### src/rtl/neuron_mac_pipe.sv
// Two-stage multiply-accumulate neuron: registered product, then full-precision
// accumulate with bias add, rescale and saturation on the last element.
module neuron_mac_pipe #(
  parameter int DATA_WIDTH = 16,
  parameter int FRAC_BITS  = 8,
  parameter int NUM_INPUTS = 4,
  parameter int ACC_WIDTH  = 40
) (
  input  logic                         clk,
  input  logic                         rst,
  input  logic                         valid_in,
  input  logic signed [DATA_WIDTH-1:0] x_in,
  input  logic signed [DATA_WIDTH-1:0] w_in,
  input  logic signed [DATA_WIDTH-1:0] bias_in,
  output logic signed [DATA_WIDTH-1:0] out,
  output logic                         valid_out,
  output logic                         ovf_out
);

  localparam int CW = (NUM_INPUTS > 1) ? $clog2(NUM_INPUTS) : 1;
  localparam int PW = 2 * DATA_WIDTH;

  localparam logic signed [ACC_WIDTH-1:0] SAT_MAX =
    {{(ACC_WIDTH-DATA_WIDTH+1){1'b0}}, {(DATA_WIDTH-1){1'b1}}};
  localparam logic signed [ACC_WIDTH-1:0] SAT_MIN =
    {{(ACC_WIDTH-DATA_WIDTH+1){1'b1}}, {(DATA_WIDTH-1){1'b0}}};

  if (ACC_WIDTH < 2*DATA_WIDTH + $clog2(NUM_INPUTS) + 1) begin : g_acc_width_check
    $error("neuron_mac_pipe: ACC_WIDTH too small for NUM_INPUTS full-precision products");
  end

  logic [CW-1:0]                count_q, count_d;
  logic signed [DATA_WIDTH-1:0] bias_q, bias_d;
  logic signed [PW-1:0]         prod_q, prod_d;
  logic                         p_valid_q, p_valid_d;
  logic                         p_last_q, p_last_d;
  logic signed [ACC_WIDTH-1:0]  acc_q, acc_d;
  logic signed [DATA_WIDTH-1:0] out_q, out_d;
  logic                         valid_out_q, valid_out_d;
  logic                         ovf_q, ovf_d;

  logic                         is_last;
  logic signed [ACC_WIDTH-1:0]  acc_next, bias_ext, sum, res;

  assign is_last = (count_q == CW'(NUM_INPUTS - 1));

  always_comb begin
    count_d   = count_q;
    bias_d    = bias_q;
    prod_d    = prod_q;
    p_valid_d = 1'b0;
    p_last_d  = p_last_q;
    if (valid_in) begin
      prod_d    = x_in * w_in;
      p_valid_d = 1'b1;
      p_last_d  = is_last;
      if (count_q == '0) bias_d = bias_in;
      count_d   = is_last ? '0 : count_q + 1'b1;
    end
  end

  always_comb begin
    acc_next    = acc_q + {{(ACC_WIDTH-PW){prod_q[PW-1]}}, prod_q};
    bias_ext    = {{(ACC_WIDTH-DATA_WIDTH){bias_q[DATA_WIDTH-1]}}, bias_q} <<< FRAC_BITS;
    sum         = acc_next + bias_ext;
    res         = sum >>> FRAC_BITS;
    acc_d       = acc_q;
    out_d       = out_q;
    valid_out_d = 1'b0;
    ovf_d       = 1'b0;
    if (p_valid_q) begin
      if (!p_last_q) begin
        acc_d = acc_next;
      end else begin
        // Clearing acc on the emitting edge lets the next vector start without a bubble.
        acc_d       = '0;
        valid_out_d = 1'b1;
        if (res > SAT_MAX) begin
          out_d = SAT_MAX[DATA_WIDTH-1:0];
          ovf_d = 1'b1;
        end else if (res < SAT_MIN) begin
          out_d = SAT_MIN[DATA_WIDTH-1:0];
          ovf_d = 1'b1;
        end else begin
          out_d = res[DATA_WIDTH-1:0];
        end
      end
    end
  end

  always_ff @(posedge clk) begin
    if (rst) begin
      count_q     <= '0;
      bias_q      <= '0;
      prod_q      <= '0;
      p_valid_q   <= 1'b0;
      p_last_q    <= 1'b0;
      acc_q       <= '0;
      out_q       <= '0;
      valid_out_q <= 1'b0;
      ovf_q       <= 1'b0;
    end else begin
      count_q     <= count_d;
      bias_q      <= bias_d;
      prod_q      <= prod_d;
      p_valid_q   <= p_valid_d;
      p_last_q    <= p_last_d;
      acc_q       <= acc_d;
      out_q       <= out_d;
      valid_out_q <= valid_out_d;
      ovf_q       <= ovf_d;
    end
  end

  assign out       = out_q;
  assign valid_out = valid_out_q;
  assign ovf_out   = ovf_q;

endmodule

### config.mk
export PLATFORM = asap7
export DESIGN_NAME = neuron_mac_pipe
export DESIGN_NICKNAME = d
export VERILOG_FILES = /design/src/rtl/neuron_mac_pipe.sv
export SDC_FILE = /design/constraint.sdc
export NUM_CORES = 1
export LEC_CHECK = 0
export ABC_AREA = 1
export BUFFER_PORTS_ARGS = -buffer_cell BUFx4_ASAP7_75t_R
export CORE_MARGIN = 2.5
export CORE_UTILIZATION = 40
export CORNER = TC
export CTS_CLUSTER_SIZE = 10
export DETAILED_ROUTE_END_ITERATION = 10
export PLACE_DENSITY_LB_ADDON = 0.15
export SLEW_MARGIN = 30
export SYNTH_ARGS = -nofsm -noshare
export SYNTH_HDL_FRONTEND = slang
export SYNTH_SLANG_ARGS = --single-unit
### constraint.sdc
# times in ps, capacitances in fF
create_clock -name clk -period 802 [get_ports clk]
set_clock_uncertainty 5 [all_clocks]
set_input_delay 120.3 -clock clk [delete_from_list [all_inputs] [get_ports clk]]
set_output_delay 120.3 -clock clk [all_outputs]
set_load 3 [all_outputs]
# == Yosys cells after proc, flatten, opt, wreduce, memory -nomap -nowiden ==
# Index checks and enable logic that the tools add are counted.
# totals
in_bits,51
out_inout_bits,18
word_cells,31
reg_bits,110
# op_classes
bitwise,2
order_cmp,2
n_mux,8
n_eq_ne,1
multipliers,1
reduce_logical,5
addsub,3
# op_table
op,count
40-bit by 24-bit adder with 40-bit output,1
40-bit adder,1
40-bit 2-to-1 mux,1
32-bit by 16-bit greater-than comparator with 1-bit output (second input constant),1
32-bit by 16-bit < comparator with 1-bit output (second input constant),1
16-bit by 16-bit multiplier with 32-bit output,1
16-bit 2-to-1 mux,2
1-bit 2-to-1 mux,4
2-bit AND reduction,2
3-bit OR reduction,1
2-bit by 1-bit adder with 2-bit output (second input constant),1
2-bit equality test (second input constant),1
2-bit zero test,1
2-bit 2-to-1 mux,1
1-bit NOT,2
2-bit OR reduction,1

# == Depth between registers and ports, before layout ==
# Gate-level depths: netlist (run 1).
# depth
depth_word,5
depth_mapped,30
ltp_nobuf,28

# == Least setup slack after synthesis (run 1) ==
# Ideal clock, no wire load.
# synth_path
kind,input port to flip-flop
start,in x_in[3]
end,reg prod_q[30]
required_ps,776.1
path_buffers,2
setup_ps,20.9
arrival_ps,873.0
setup_slack_ps,-96.9
path_stages,30
cell_sequence,BUFx2 BUFx2 AND2x2 FAx1 INVx1 XOR2x2 AND3x1 NOR2x1 FAx1 INVx1 FAx1 INVx1 FAx1 INVx1 FAx1 INVx1 FAx1 INVx1 AO21x1 AO21x1 AO221x1 AND3x1 NAND3x1 NAND2x1 AOI21x1 OA21x2 OA21x2 OA21x2 XOR2x2 AOI21x1
# synth_between
elab_chain_cells,1
# synth_rtl
item,line_no,text
"start, declared",12,"input logic signed [DATA_WIDTH-1:0] x_in,"
16-bit by 16-bit multiplier with 32-bit output,54,prod_d = x_in * w_in;
"end signal, assigned",105,prod_q <= prod_d;
"end, declared",34,"logic signed [PW-1:0] prod_q, prod_d;"
# No other way between the ends.
# A chain may end at the register's enable or synchronous reset.

# == Worst setup path after layout (run 1) ==
# layout_path
start,in x_in[13]
end,reg prod_q[30]
# The elaborated chain is that of the path after synthesis.

==> results of run 1 <==
[layout by cell type (no fill, tap or decap), drive strengths merged, types with 110 or more instances in the layout]
cell / synthesis / final
INV: 636 / 641
NAND2: 285 / 285
BUF: 99 / 357
DFFHQN: 110 / 110
NOR2: 327 / 327
AOI21: 238 / 238
FA: 239 / 239
AND2: 310 / 310
AO21: 114 / 114
OAI21: 217 / 217
XOR2: 183 / 183
[power by group]
part | leakage (uW) | internal, uW | switching, uW
combinational | 0.273 | 2420 | 1910
sequential | 0.0246 | 220 | 46.9
clock | 0.00346 | 49.7 | 66.9
total | 0.301 | 2690 | 2020
[sequential cells by signal (all words and copies together) (netlist names)]
name	flops
p_last_q	1
acc_q	40
bias_q	16
out	16
ovf_out	1
count_q	2
p_valid_q	1
valid_out	1
prod_q	32
[per-layer routing]
layer | GRT usage, % | wire length (um) | vias to the layer above
M5 | 1.27 | 132 | 0
M7 | 0 | 0 | -
M6 | 0 | 0 | 0
M4 | 1.02 | 407 | 64
M2 | 18.8 | 3030 | 13600
M3 | 16.6 | 3770 | 772
M1 | - | - | 9419
[synth_stat cells]
| cell | instances | area share [%] |
|---|---|---|
| NAND2x1 | 256 | 6.7 |
| INVx1 | 626 | 8.2 |
| AOI221x1 | 1 | 0.061 |
| XNOR2x1 | 2 | 0.10 |
| INVx2 | 9 | 0.16 |
| NAND3x1 | 50 | 2.4 |
| AOI21x1 | 238 | 8.3 |
| AO221x1 | 8 | 0.35 |
| NOR2x2 | 33 | 1.4 |
| AO22x1 | 9 | 0.35 |
| AO21x1 | 113 | 3.0 |
| NAND3x2 | 1 | 0.087 |
| BUFx2 | 87 | 1.9 |
| OR2x2 | 2 | 0.052 |
| OA21x2 | 58 | 1.8 |
| OA211x2 | 16 | 0.56 |
| NOR3x2 | 1 | 0.087 |
| NOR2x1 | 294 | 7.7 |
| XNOR2x2 | 57 | 2.7 |
| BUFx6f | 6 | 0.26 |
| AOI211x1 | 2 | 0.10 |
| AO21x2 | 1 | 0.031 |
| FAx1 | 239 | 15 |
| BUFx4f | 1 | 0.035 |
| AO32x1 | 21 | 0.73 |
| XOR2x1 | 4 | 0.21 |
| BUFx3 | 4 | 0.10 |
| OAI22x1 | 2 | 0.087 |
| OR3x1 | 8 | 0.21 |
| AOI22x1 | 1 | 0.044 |
| AND2x2 | 310 | 8.1 |
| BUFx4 | 1 | 0.031 |
| NOR3x1 | 21 | 1.0 |
| OAI21x1 | 217 | 7.6 |
| DFFHQNx1 | 110 | 9.6 |
| OR4x1 | 16 | 0.49 |
| XOR2x2 | 179 | 8.6 |
| AND3x1 | 30 | 0.79 |
| INVx3 | 1 | 0.022 |
| NAND2x2 | 29 | 1.3 |
[worst register-to-register path, stage delays in order (launching register included)]
cell      delay, ps
DFFHQNx1         77
NOR2x2           32
FAx1             33
INVx1            31
NAND2x1          27
OAI21x1          32
AOI21x1          33
OAI21x1          25
NAND2x1          33
OAI21x1          21
XNOR2x1          34
XOR2x2           47
NAND2x1          32
NOR2x1           21
AND2x2           25
AOI21x1          18
XOR2x2           35
AOI21x1          18
NAND3x1          14
OAI21x1          45
BUFx3            44
AOI21x1          13
OAI21x1          14
[timing repair]
action | 4_1_cts | 5_1_grt
setup endpoints to repair | 9 | 13
setup buffers | 18 | 14
gates cloned | 3 | 1
pin swaps | 58 | 96
resized for setup | 46 | 39
[through the flow]
step	area (um^2)	worst slack, ps	cells	utilization (%)	total power [uW]
global placement	364	-104	3545	44.1	4450
floorplan	336	-67.5	3064	-	3480
CTS	370	-0.335	3579	44.8	4630
finish	373	-2.96	3594	45.1	4720
global route	373	-29.0	3594	45.1	4950
detailed placement	364	-105	3545	44.1	4470
[path summary, 6_finish.rpt]
| path | start | end | slack, ps | cells after the start |
|---|---|---|---|---|
| setup / recovery | x_in[13] | prod_q[30] | -3 | 26 |
| hold / removal | out[5] | out[5] | 62 | 3 |
| setup reg to reg | acc_q[0] | out[14] | 77 | 22 |
| hold reg to reg | out[5] | out[5] | 62 | 3 |
[cells by family (layout without fill, tap and decap cells)]
group / count (synthesis) / count (layout) / synth area share (%)
buf+inv: 735 / 999 / 10.7
compound gates: 687 / 687 / 23.0
fa+ha+maj: 239 / 239 / 14.6
flops: 110 / 110 / 9.62
xor+xnor: 242 / 242 / 11.7
simple gates: 1051 / 1051 / 30.4
[final cells by class]
cell class	count	area share (%)
Clock buffer	10	0.477
Clock inverter	6	0.247
Inverter	636	7.54
Multi-Input combinational cell	2219	71.9
Sequential cell	110	8.61
Tap cell	266	2.08
Timing Repair Buffer	347	9.15
==> run_results.csv, run 1 <==
group,metric,value,unit
outcome,outcome,"complete, but fails checks",
outcome,violations,"setup timing",
sta,tns,-2.96,ps
detailed_routing,routed_wl,7.33,mm
critical_path,cp_common_cell,"FAx1",
detailed_routing,antenna_left,0,
synthesis,syn_inst,3064,
critical_path,worst-path-max-fanout,4,
worst_hold_path,hold_class,"register to register",
detailed_routing,drc_errors,0,
place,finalWeightedCongestion,0.604,
critical_path,critPathBufInv,8,
place,io_buffers,68,
synthesis,syn-mean-instance-area,0.109,um^2
critical_path,cp-end-kind,"register",
die,boundaryPins,69,
sta,finalMaxSlewViolations,0,
detailed_routing,avgRoutedWirePerCell,2.04,um
sta,finalSetupViolCount,1,
critical_path,max_stage_delay,56,ps
sta,hold_viol,0,
die,die-area,0.00115,mm^2
clocking,clk_latency,62,ps
flow_run,maxCapViolations,0,
global_route,grt_start_max_net_pins,71,
synthesis,seq_area_frac_synth,9.62,%
sta,fin_ws,-2.96,ps
clocking,h-tree-depth,3,
clocking,cts_max_path_buffers,2,
finish,multi_input_area,268,um^2
synthesis,synth_area,334,um^2
finish,diodes,0,
clocking,clock_sinks,110,
die,die_h,33.9,um
pwr,leakage,0.301,uW
finish,drive_above_1_share,32.4,%
die,core_area,825,um^2
place,post-dp-hpwl,6.53,mm
sta,timing.hold.ws,62.0,ps
die,start_util,40.4,%
global_route,grt_pass1_vias,23100,
detailed_routing,dr.first_iter.drc_count,485,
sta,fmax,1240,MHz
detailed_routing,drtPass1Iterations,4,
critical_path,cpMaxStageDelayCell,"FAx1",
sta,grt_setup_unrepaired,"yes",
synthesis,ys_types,40,
die,num_rows,106,
detailed_routing,num_vias,23900,
global_route,grt_usage,7.86,%
sta,period_needed,805,ps
critical_path,cp.arrival,846,ps
synthesis,yosys_register_bits,110,
global_route,grt_pass1_wl,11.9,mm
finish,fillers,4436,
synthesis,yosys_warnings,1,
detailed_routing,vias_per_cell,6.64,
critical_path,crit_path_start_kind,"input pin",
finish,nets,3613,
sta,worst_slew_pin_slew,202,ps
clocking,clkTransAtPathRegs,23,ps
pwr,p_per_area,12700,mW/mm^2
die,die_w,33.9,um
pwr,irDropWorstVdd,6.99,mV
critical_path,crit_type,"input pin to register",
clocking,hold_buffers,0,
critical_path,crit_family,"adder cells",
critical_path,cp.required,843,ps
clocking,root_buffer,"BUFx8",
sta,slew_headroom,36.9,%
finish,seq_area,32.1,um^2
clocking,numCtsBuffers,9,
sta,timing.final.crit_share,100,%
synthesis,syn_nets,3354,
finish,area_growth,11.7,%
clocking,cts_tree,"done",
global_route,grt.overflow.total,0,
Power figures use the tool's default switching activity.
==> run 2: changes to the inputs <==
==> constraint.sdc (replaced) <==
# times in ps, capacitances in fF
create_clock -name clk -period 802 [get_ports clk]
set_clock_uncertainty 5 [all_clocks]
set_input_delay 80.2 -clock clk [delete_from_list [all_inputs] [get_ports clk]]
set_output_delay 80.2 -clock clk [all_outputs]
set_load 3 [all_outputs]
==> run_results.csv, run 2 (synthesis results as in run 1) <==
group,metric,value,unit
detailed_routing,vias_per_cell,6.69,
worst_hold_path,hold_class,"input pin to register",
die,start_util,40.4,%
place,place_area,359,um^2
finish,largest_reg_flops,40,
finish,regMostFlops,"acc_q",
detailed_routing,num_vias,23600,
sta,worst_slew_pin_slew,197,ps
critical_path,cpMaxStageDelayCell,"FAx1",
die,die_w,33.9,um
clocking,hold_buffers,0,
outcome,outcome,"completed",
critical_path,rr_worst_depth,22,
global_route,grt_start_max_net_pins,71,
finish,area_growth,9.12,%
die,num_rows,106,
finish,diodes,0,
finish,nets,3547,
finish,mostFrequentLayoutCells,"620 x INVx1, 304 x AND2x2, 292 x NOR2x1, 256 x NAND2x1, 239 x FAx1",
critical_path,cp.required,842,ps
detailed_routing,wl_m3,3.73,mm
critical_path,worstPathCellList,"BUFx4 > AND2x2 > FAx1 > INVx1 > FAx1 > FAx1 > FAx1 > INVx1 > FAx1 > INVx1 > FAx1 > XOR2x2 > AND2x4 > AO221x1 > AOI221x1 > NAND2x1 > AOI21x1 > OA21x2 > OA21x2 > OA21x2 > XOR2x2 > AOI21x1",
detailed_routing,drtPass1Iterations,4,
clocking,clkTransAtPathRegs,26,ps
detailed_routing,drc_errors,0,
place,io_buffers,68,
detailed_routing,wl_m2,2.96,mm
sta,period_needed,785,ps
critical_path,cp_common_cell,"FAx1",
sta,fin_ws,17.4,ps
detailed_routing,routed.top_layer,"M6",
clocking,clk_latency,63,ps
pwr,p_per_area,12300,mW/mm^2
critical_path,max_stage_delay,77,ps
finish,layout_commonest_cell,"INVx1",
die,die-area,0.00115,mm^2
place,post-place-ws,-61.2,ps
clocking,numCtsBuffers,9,
global_route,grt_usage,7.76,%
pwr,irDropWorstVdd,6.22,mV
detailed_routing,antenna_left,0,
detailed_routing,avgRoutedWirePerCell,2.05,um
critical_path,cp.arrival,824,ps
global_route,grt.overflow.total,0,
clocking,cts_max_path_buffers,2,
finish,design_area,364,um^2
detailed_routing,dr.first_iter.drc_count,551,
detailed_routing,routed_wl,7.24,mm
flow_run,maxCapViolations,0,
sta,slew_headroom,38.5,%
clocking,cts_tree,"done",
sta,finalMaxSlewViolations,0,
critical_path,cp-end-kind,"register",
clocking,root_buffer,"BUFx8",
die,core_area,825,um^2
critical_path,worst-path-max-fanout,13,
sta,timing.final.crit_share,97.8,%
finish,drive_above_1_share,30.8,%
sta,fmax,1270,MHz
place,finalWeightedCongestion,0.610,
clocking,h-tree-depth,3,
global_route,grt_pass1_vias,23000,
clocking,clock_sinks,110,
critical_path,crit_type,"input pin to register",
place,post-dp-hpwl,6.52,mm
die,die_h,33.9,um
worst_hold_path,hold_path_depth,2,
sta,tns,0,ps
global_route,grt_pass1_wl,11.7,mm
finish,largestRegisters,"acc_q x40, prod_q x32",
sta,finalSetupViolCount,0,
finish,fillers,4432,
detailed_routing,m4_length,435,um
sta,grt_setup_unrepaired,"no",
critical_path,crit_path_start_kind,"input pin",
die,boundaryPins,69,
pwr,leakage,0.288,uW
sta,hold_viol,0,
## run 2: changes by cell type in the layout (fill, tap and decap cells not counted), moves of 2 or more
cell     change
BUFx3       -62
AND2x2      +21
AND2x4      -21
BUFx4       +16
BUFx4f       -8
BUFx6f       -6
BUFx12f      -5
NOR2x1       +3
NOR2x2       -3
INVx6        -2
## run 2: layout make-up
class,count,area (um^2),area share (%)
flip-flops and latches,110,32.1,8.82
clock inverters,5,0.802,0.220
repair buffers,281,27.1,7.44
well taps,266,7.76,2.13
multi-input cells,2219,266,73.2
inverters,636,28.1,7.71
clock buffers,11,1.76,0.485
## run 2: worst paths after layout
| kind | from | endpoint | slack [ps] |
|---|---|---|---|
| setup / recovery | w_in[1] | prod_q[30] | 17 |
| hold / removal | w_in[0] | prod_q[0] | 55 |
| setup reg to reg | prod_q[1] | out[5] | 74 |
| hold reg to reg | out[15] | out[15] | 61 |
## run 2: critical path: cells and delay by family
family	cells	cell delay, ps
adders and majority gates	6	350
AOI/OAI and AO/OA	7	153
buffers and inverters	4	88
and+or+nand+nor	3	74
xor gates and xnor gates	2	72
## run 2: repair_timing
item,in CTS,in global routing
setup buffers,0,11
endpoints found under the setup margin,0,5
gates resized for setup,0,19
## run 2: through the flow
stage                     util [%]  total power, uW  std cells  hold slack (ps)
after floorplan                  -             3460       3064             59.4
after global placement        43.6             4320       3500             61.2
after detailed placement      43.6             4340       3500             61.4
after global routing          44.1             4680       3528             49.3
final                         44.1             4460       3528             54.6
after CTS                     43.9             4450       3516             51.0
## run 2: routing by layer
layer  up-vias  global-route usage [%]
M4          71                    1.21
M6           0                       0
M5           2                    1.05
M1        9282                       -
M2       13500                    18.5
M7           -                       0
M3         796                    16.5
## run 2: power breakdown
group          total [uW]  switching, uW  internal, uW
Combinational        4080           1860          2220
Sequential            267           46.8           220
Clock                 111           64.9          46.6
Total                4460           1970          2490
==> run 3: changes to the inputs <==
--- a/config.mk
+++ b/config.mk
@@ -6,6 +6,7 @@
 export NUM_CORES = 1
 export LEC_CHECK = 0
 export ABC_AREA = 1
+export ABC_CLOCK_PERIOD_IN_PS = 740
 export BUFFER_PORTS_ARGS = -buffer_cell BUFx4_ASAP7_75t_R
 export CORE_MARGIN = 2.5
 export CORE_UTILIZATION = 40
==> constraint.sdc (replaced) <==
# times in ps, capacitances in fF
create_clock -name clk -period 740 [get_ports clk]
set_clock_uncertainty 5 [all_clocks]
set_input_delay 74 -clock clk [delete_from_list [all_inputs] [get_ports clk]]
set_output_delay 74 -clock clk [all_outputs]
set_load 3 [all_outputs]
==> run_results.csv, run 3 (synthesis results as in run 1) <==
group,metric,value,unit
clocking,clkTransAtPathRegs,31,ps
global_route,grt_usage,7.73,%
detailed_routing,routed_wl,7.25,mm
sta,worst_slew_pin_slew,149,ps
finish,fin_cells,3618,
clocking,h-tree-depth,3,
worst_hold_path,hold_class,"input pin to register",
finish,drive_above_1_share,32.9,%
sta,grt_setup_unrepaired,"yes",
clocking,clock_sinks,110,
finish,largest_reg_flops,40,
critical_path,regToRegEndpoint,"out[1]",
outcome,outcome,"complete, but fails checks",
critical_path,cp_common_cell,"FAx1",
critical_path,rr_worst_depth,24,
clocking,cts_tree,"done",
place,io_buffers,68,
finish,mostFrequentLayoutCells,"618 x INVx1, 291 x NOR2x1, 281 x AND2x2, 260 x BUFx3, 255 x NAND2x1",
finish,fillers,4407,
pwr,p_per_area,13500,mW/mm^2
finish,multi_input_area,268,um^2
pwr,leakage,0.306,uW
critical_path,cp.required,781,ps
detailed_routing,drtPass1Iterations,4,
finish,area_growth,12.9,%
sta,slew_headroom,53.5,%
finish,diodes,0,
critical_path,r2r-start,"prod_q[1]",
clocking,hold_buffers,0,
sta,timing.final.crit_share,102,%
die,core_area,825,um^2
detailed_routing,avgRoutedWirePerCell,2.00,um
die,die_h,33.9,um
finish,design_area,377,um^2
critical_path,max_stage_delay,62,ps
detailed_routing,antenna_left,0,
detailed_routing,num_vias,23800,
global_route,grt_start_max_net_pins,52,
die,boundaryPins,69,
sta,hold_viol,0,
critical_path,ff2ff_setup_slack,43,ps
place,place_area,365,um^2
pwr,power.total,5070,uW
clocking,root_buffer,"BUFx8",
critical_path,cpMaxStageDelayCell,"FAx1",
finish,nets,3637,
die,start_util,40.4,%
critical_path,cp-end-kind,"register",
detailed_routing,vias_per_cell,6.58,
finish,largestRegisters,"acc_q x40, prod_q x32",
die,die-area,0.00115,mm^2
clocking,numCtsBuffers,9,
sta,period_needed,757,ps
global_route,grt_pass1_vias,22900,
critical_path,cp.arrival,798,ps
die,die_w,33.9,um
clocking,cts_max_path_buffers,2,
place,place_inst,3557,
sta,fmax,1320,MHz
clocking,clk_latency,65,ps
critical_path,crit_path_start_kind,"input pin",
place,post-dp-hpwl,6.53,mm
place,finalWeightedCongestion,0.619,
detailed_routing,dr.first_iter.drc_count,463,
sta,finalMaxSlewViolations,0,
outcome,violations,"setup timing",
sta,finalSetupViolCount,3,
worst_hold_path,hold_path_depth,2,
finish,layout_commonest_cell,"INVx1",
critical_path,crit_type,"input pin to register",
worst_hold_path,hold_path_end,"prod_q[0]",
flow_run,maxCapViolations,0,
global_route,grt.overflow.total,0,
finish,seq_area,32.1,um^2
worst_hold_path,hold_start,"w_in[0]",
global_route,grt_pass1_wl,11.7,mm
finish,regMostFlops,"acc_q",
sta,fin_ws,-17.4,ps
critical_path,worst-path-max-fanout,7,
detailed_routing,drc_errors,0,
pwr,irDropWorstVdd,6.90,mV
die,num_rows,106,
sta,tns,-29.7,ps
[run 3: changes by cell type in the layout (fill, tap and decap cells not counted), sizes merged]
cell	delta
BUF	+88
CKINVDC	+3
INV	-1
[run 3: power breakdown]
part	internal, uW	switching (uW)
logic	2590	2060
registers	238	49.1
clock network	50.5	77.7
[run 3: metrics by stage]
step	utilization, %	setup slack (ps)	hold slack (ps)
after floorplan	-	-83.1	59.4
after detailed placement	44.2	-117	61.7
after global routing	45.6	-40.2	42.6
final	45.6	-17.4	43.6
after CTS	45.2	-12.1	38.3
after global placement	44.2	-122	61.1
[run 3: layout make-up]
cell class,count,area share [%]
Tap cell,266,2.06
Sequential cell,110,8.53
Clock inverter,7,0.492
Inverter,636,7.46
Timing Repair Buffer,371,9.90
Multi-Input combinational cell,2219,71.1
Clock buffer,9,0.418
[run 3: worst max path at each step]
stage / cells after the start / from / slack [ps] / end
6_report: 26 / w_in[1] / -17 / prod_q[30]
5_1_grt: 26 / w_in[1] / -40 / prod_q[30]
4_1_cts: 23 / x_in[11] / -12 / prod_q[30]
3_5_place_dp: 25 / w_in[3] / -117 / prod_q[30]
3_3_place_gp: 25 / w_in[3] / -122 / prod_q[30]
2_1_floorplan: 24 / w_in[2] / -83 / prod_q[30]
[run 3: critical path, delay by kind of cell]
family	cells	cell delay, ps
compound gates	6	135
simple gates	5	98
fa+ha+maj	6	284
buf+inv	7	128
xor+xnor	2	73
[run 3: per-layer routing]
metal	global-route usage (%)	up-vias	wire length (um)	share of wire, %
M6	0	0	0	0
M4	0.978	57	408	5.6
M1	-	9464	-	-
M7	0	-	0	0
M3	16.6	790	3750	52
M5	1.02	0	109	1.5
M2	18.4	13500	2980	41
[run 3: repair_timing]
action,CTS,global route
pin swaps,99,82
gates cloned,2,0
resized for setup,58,45
setup buffers,24,17
endpoints found under the setup margin,12,29
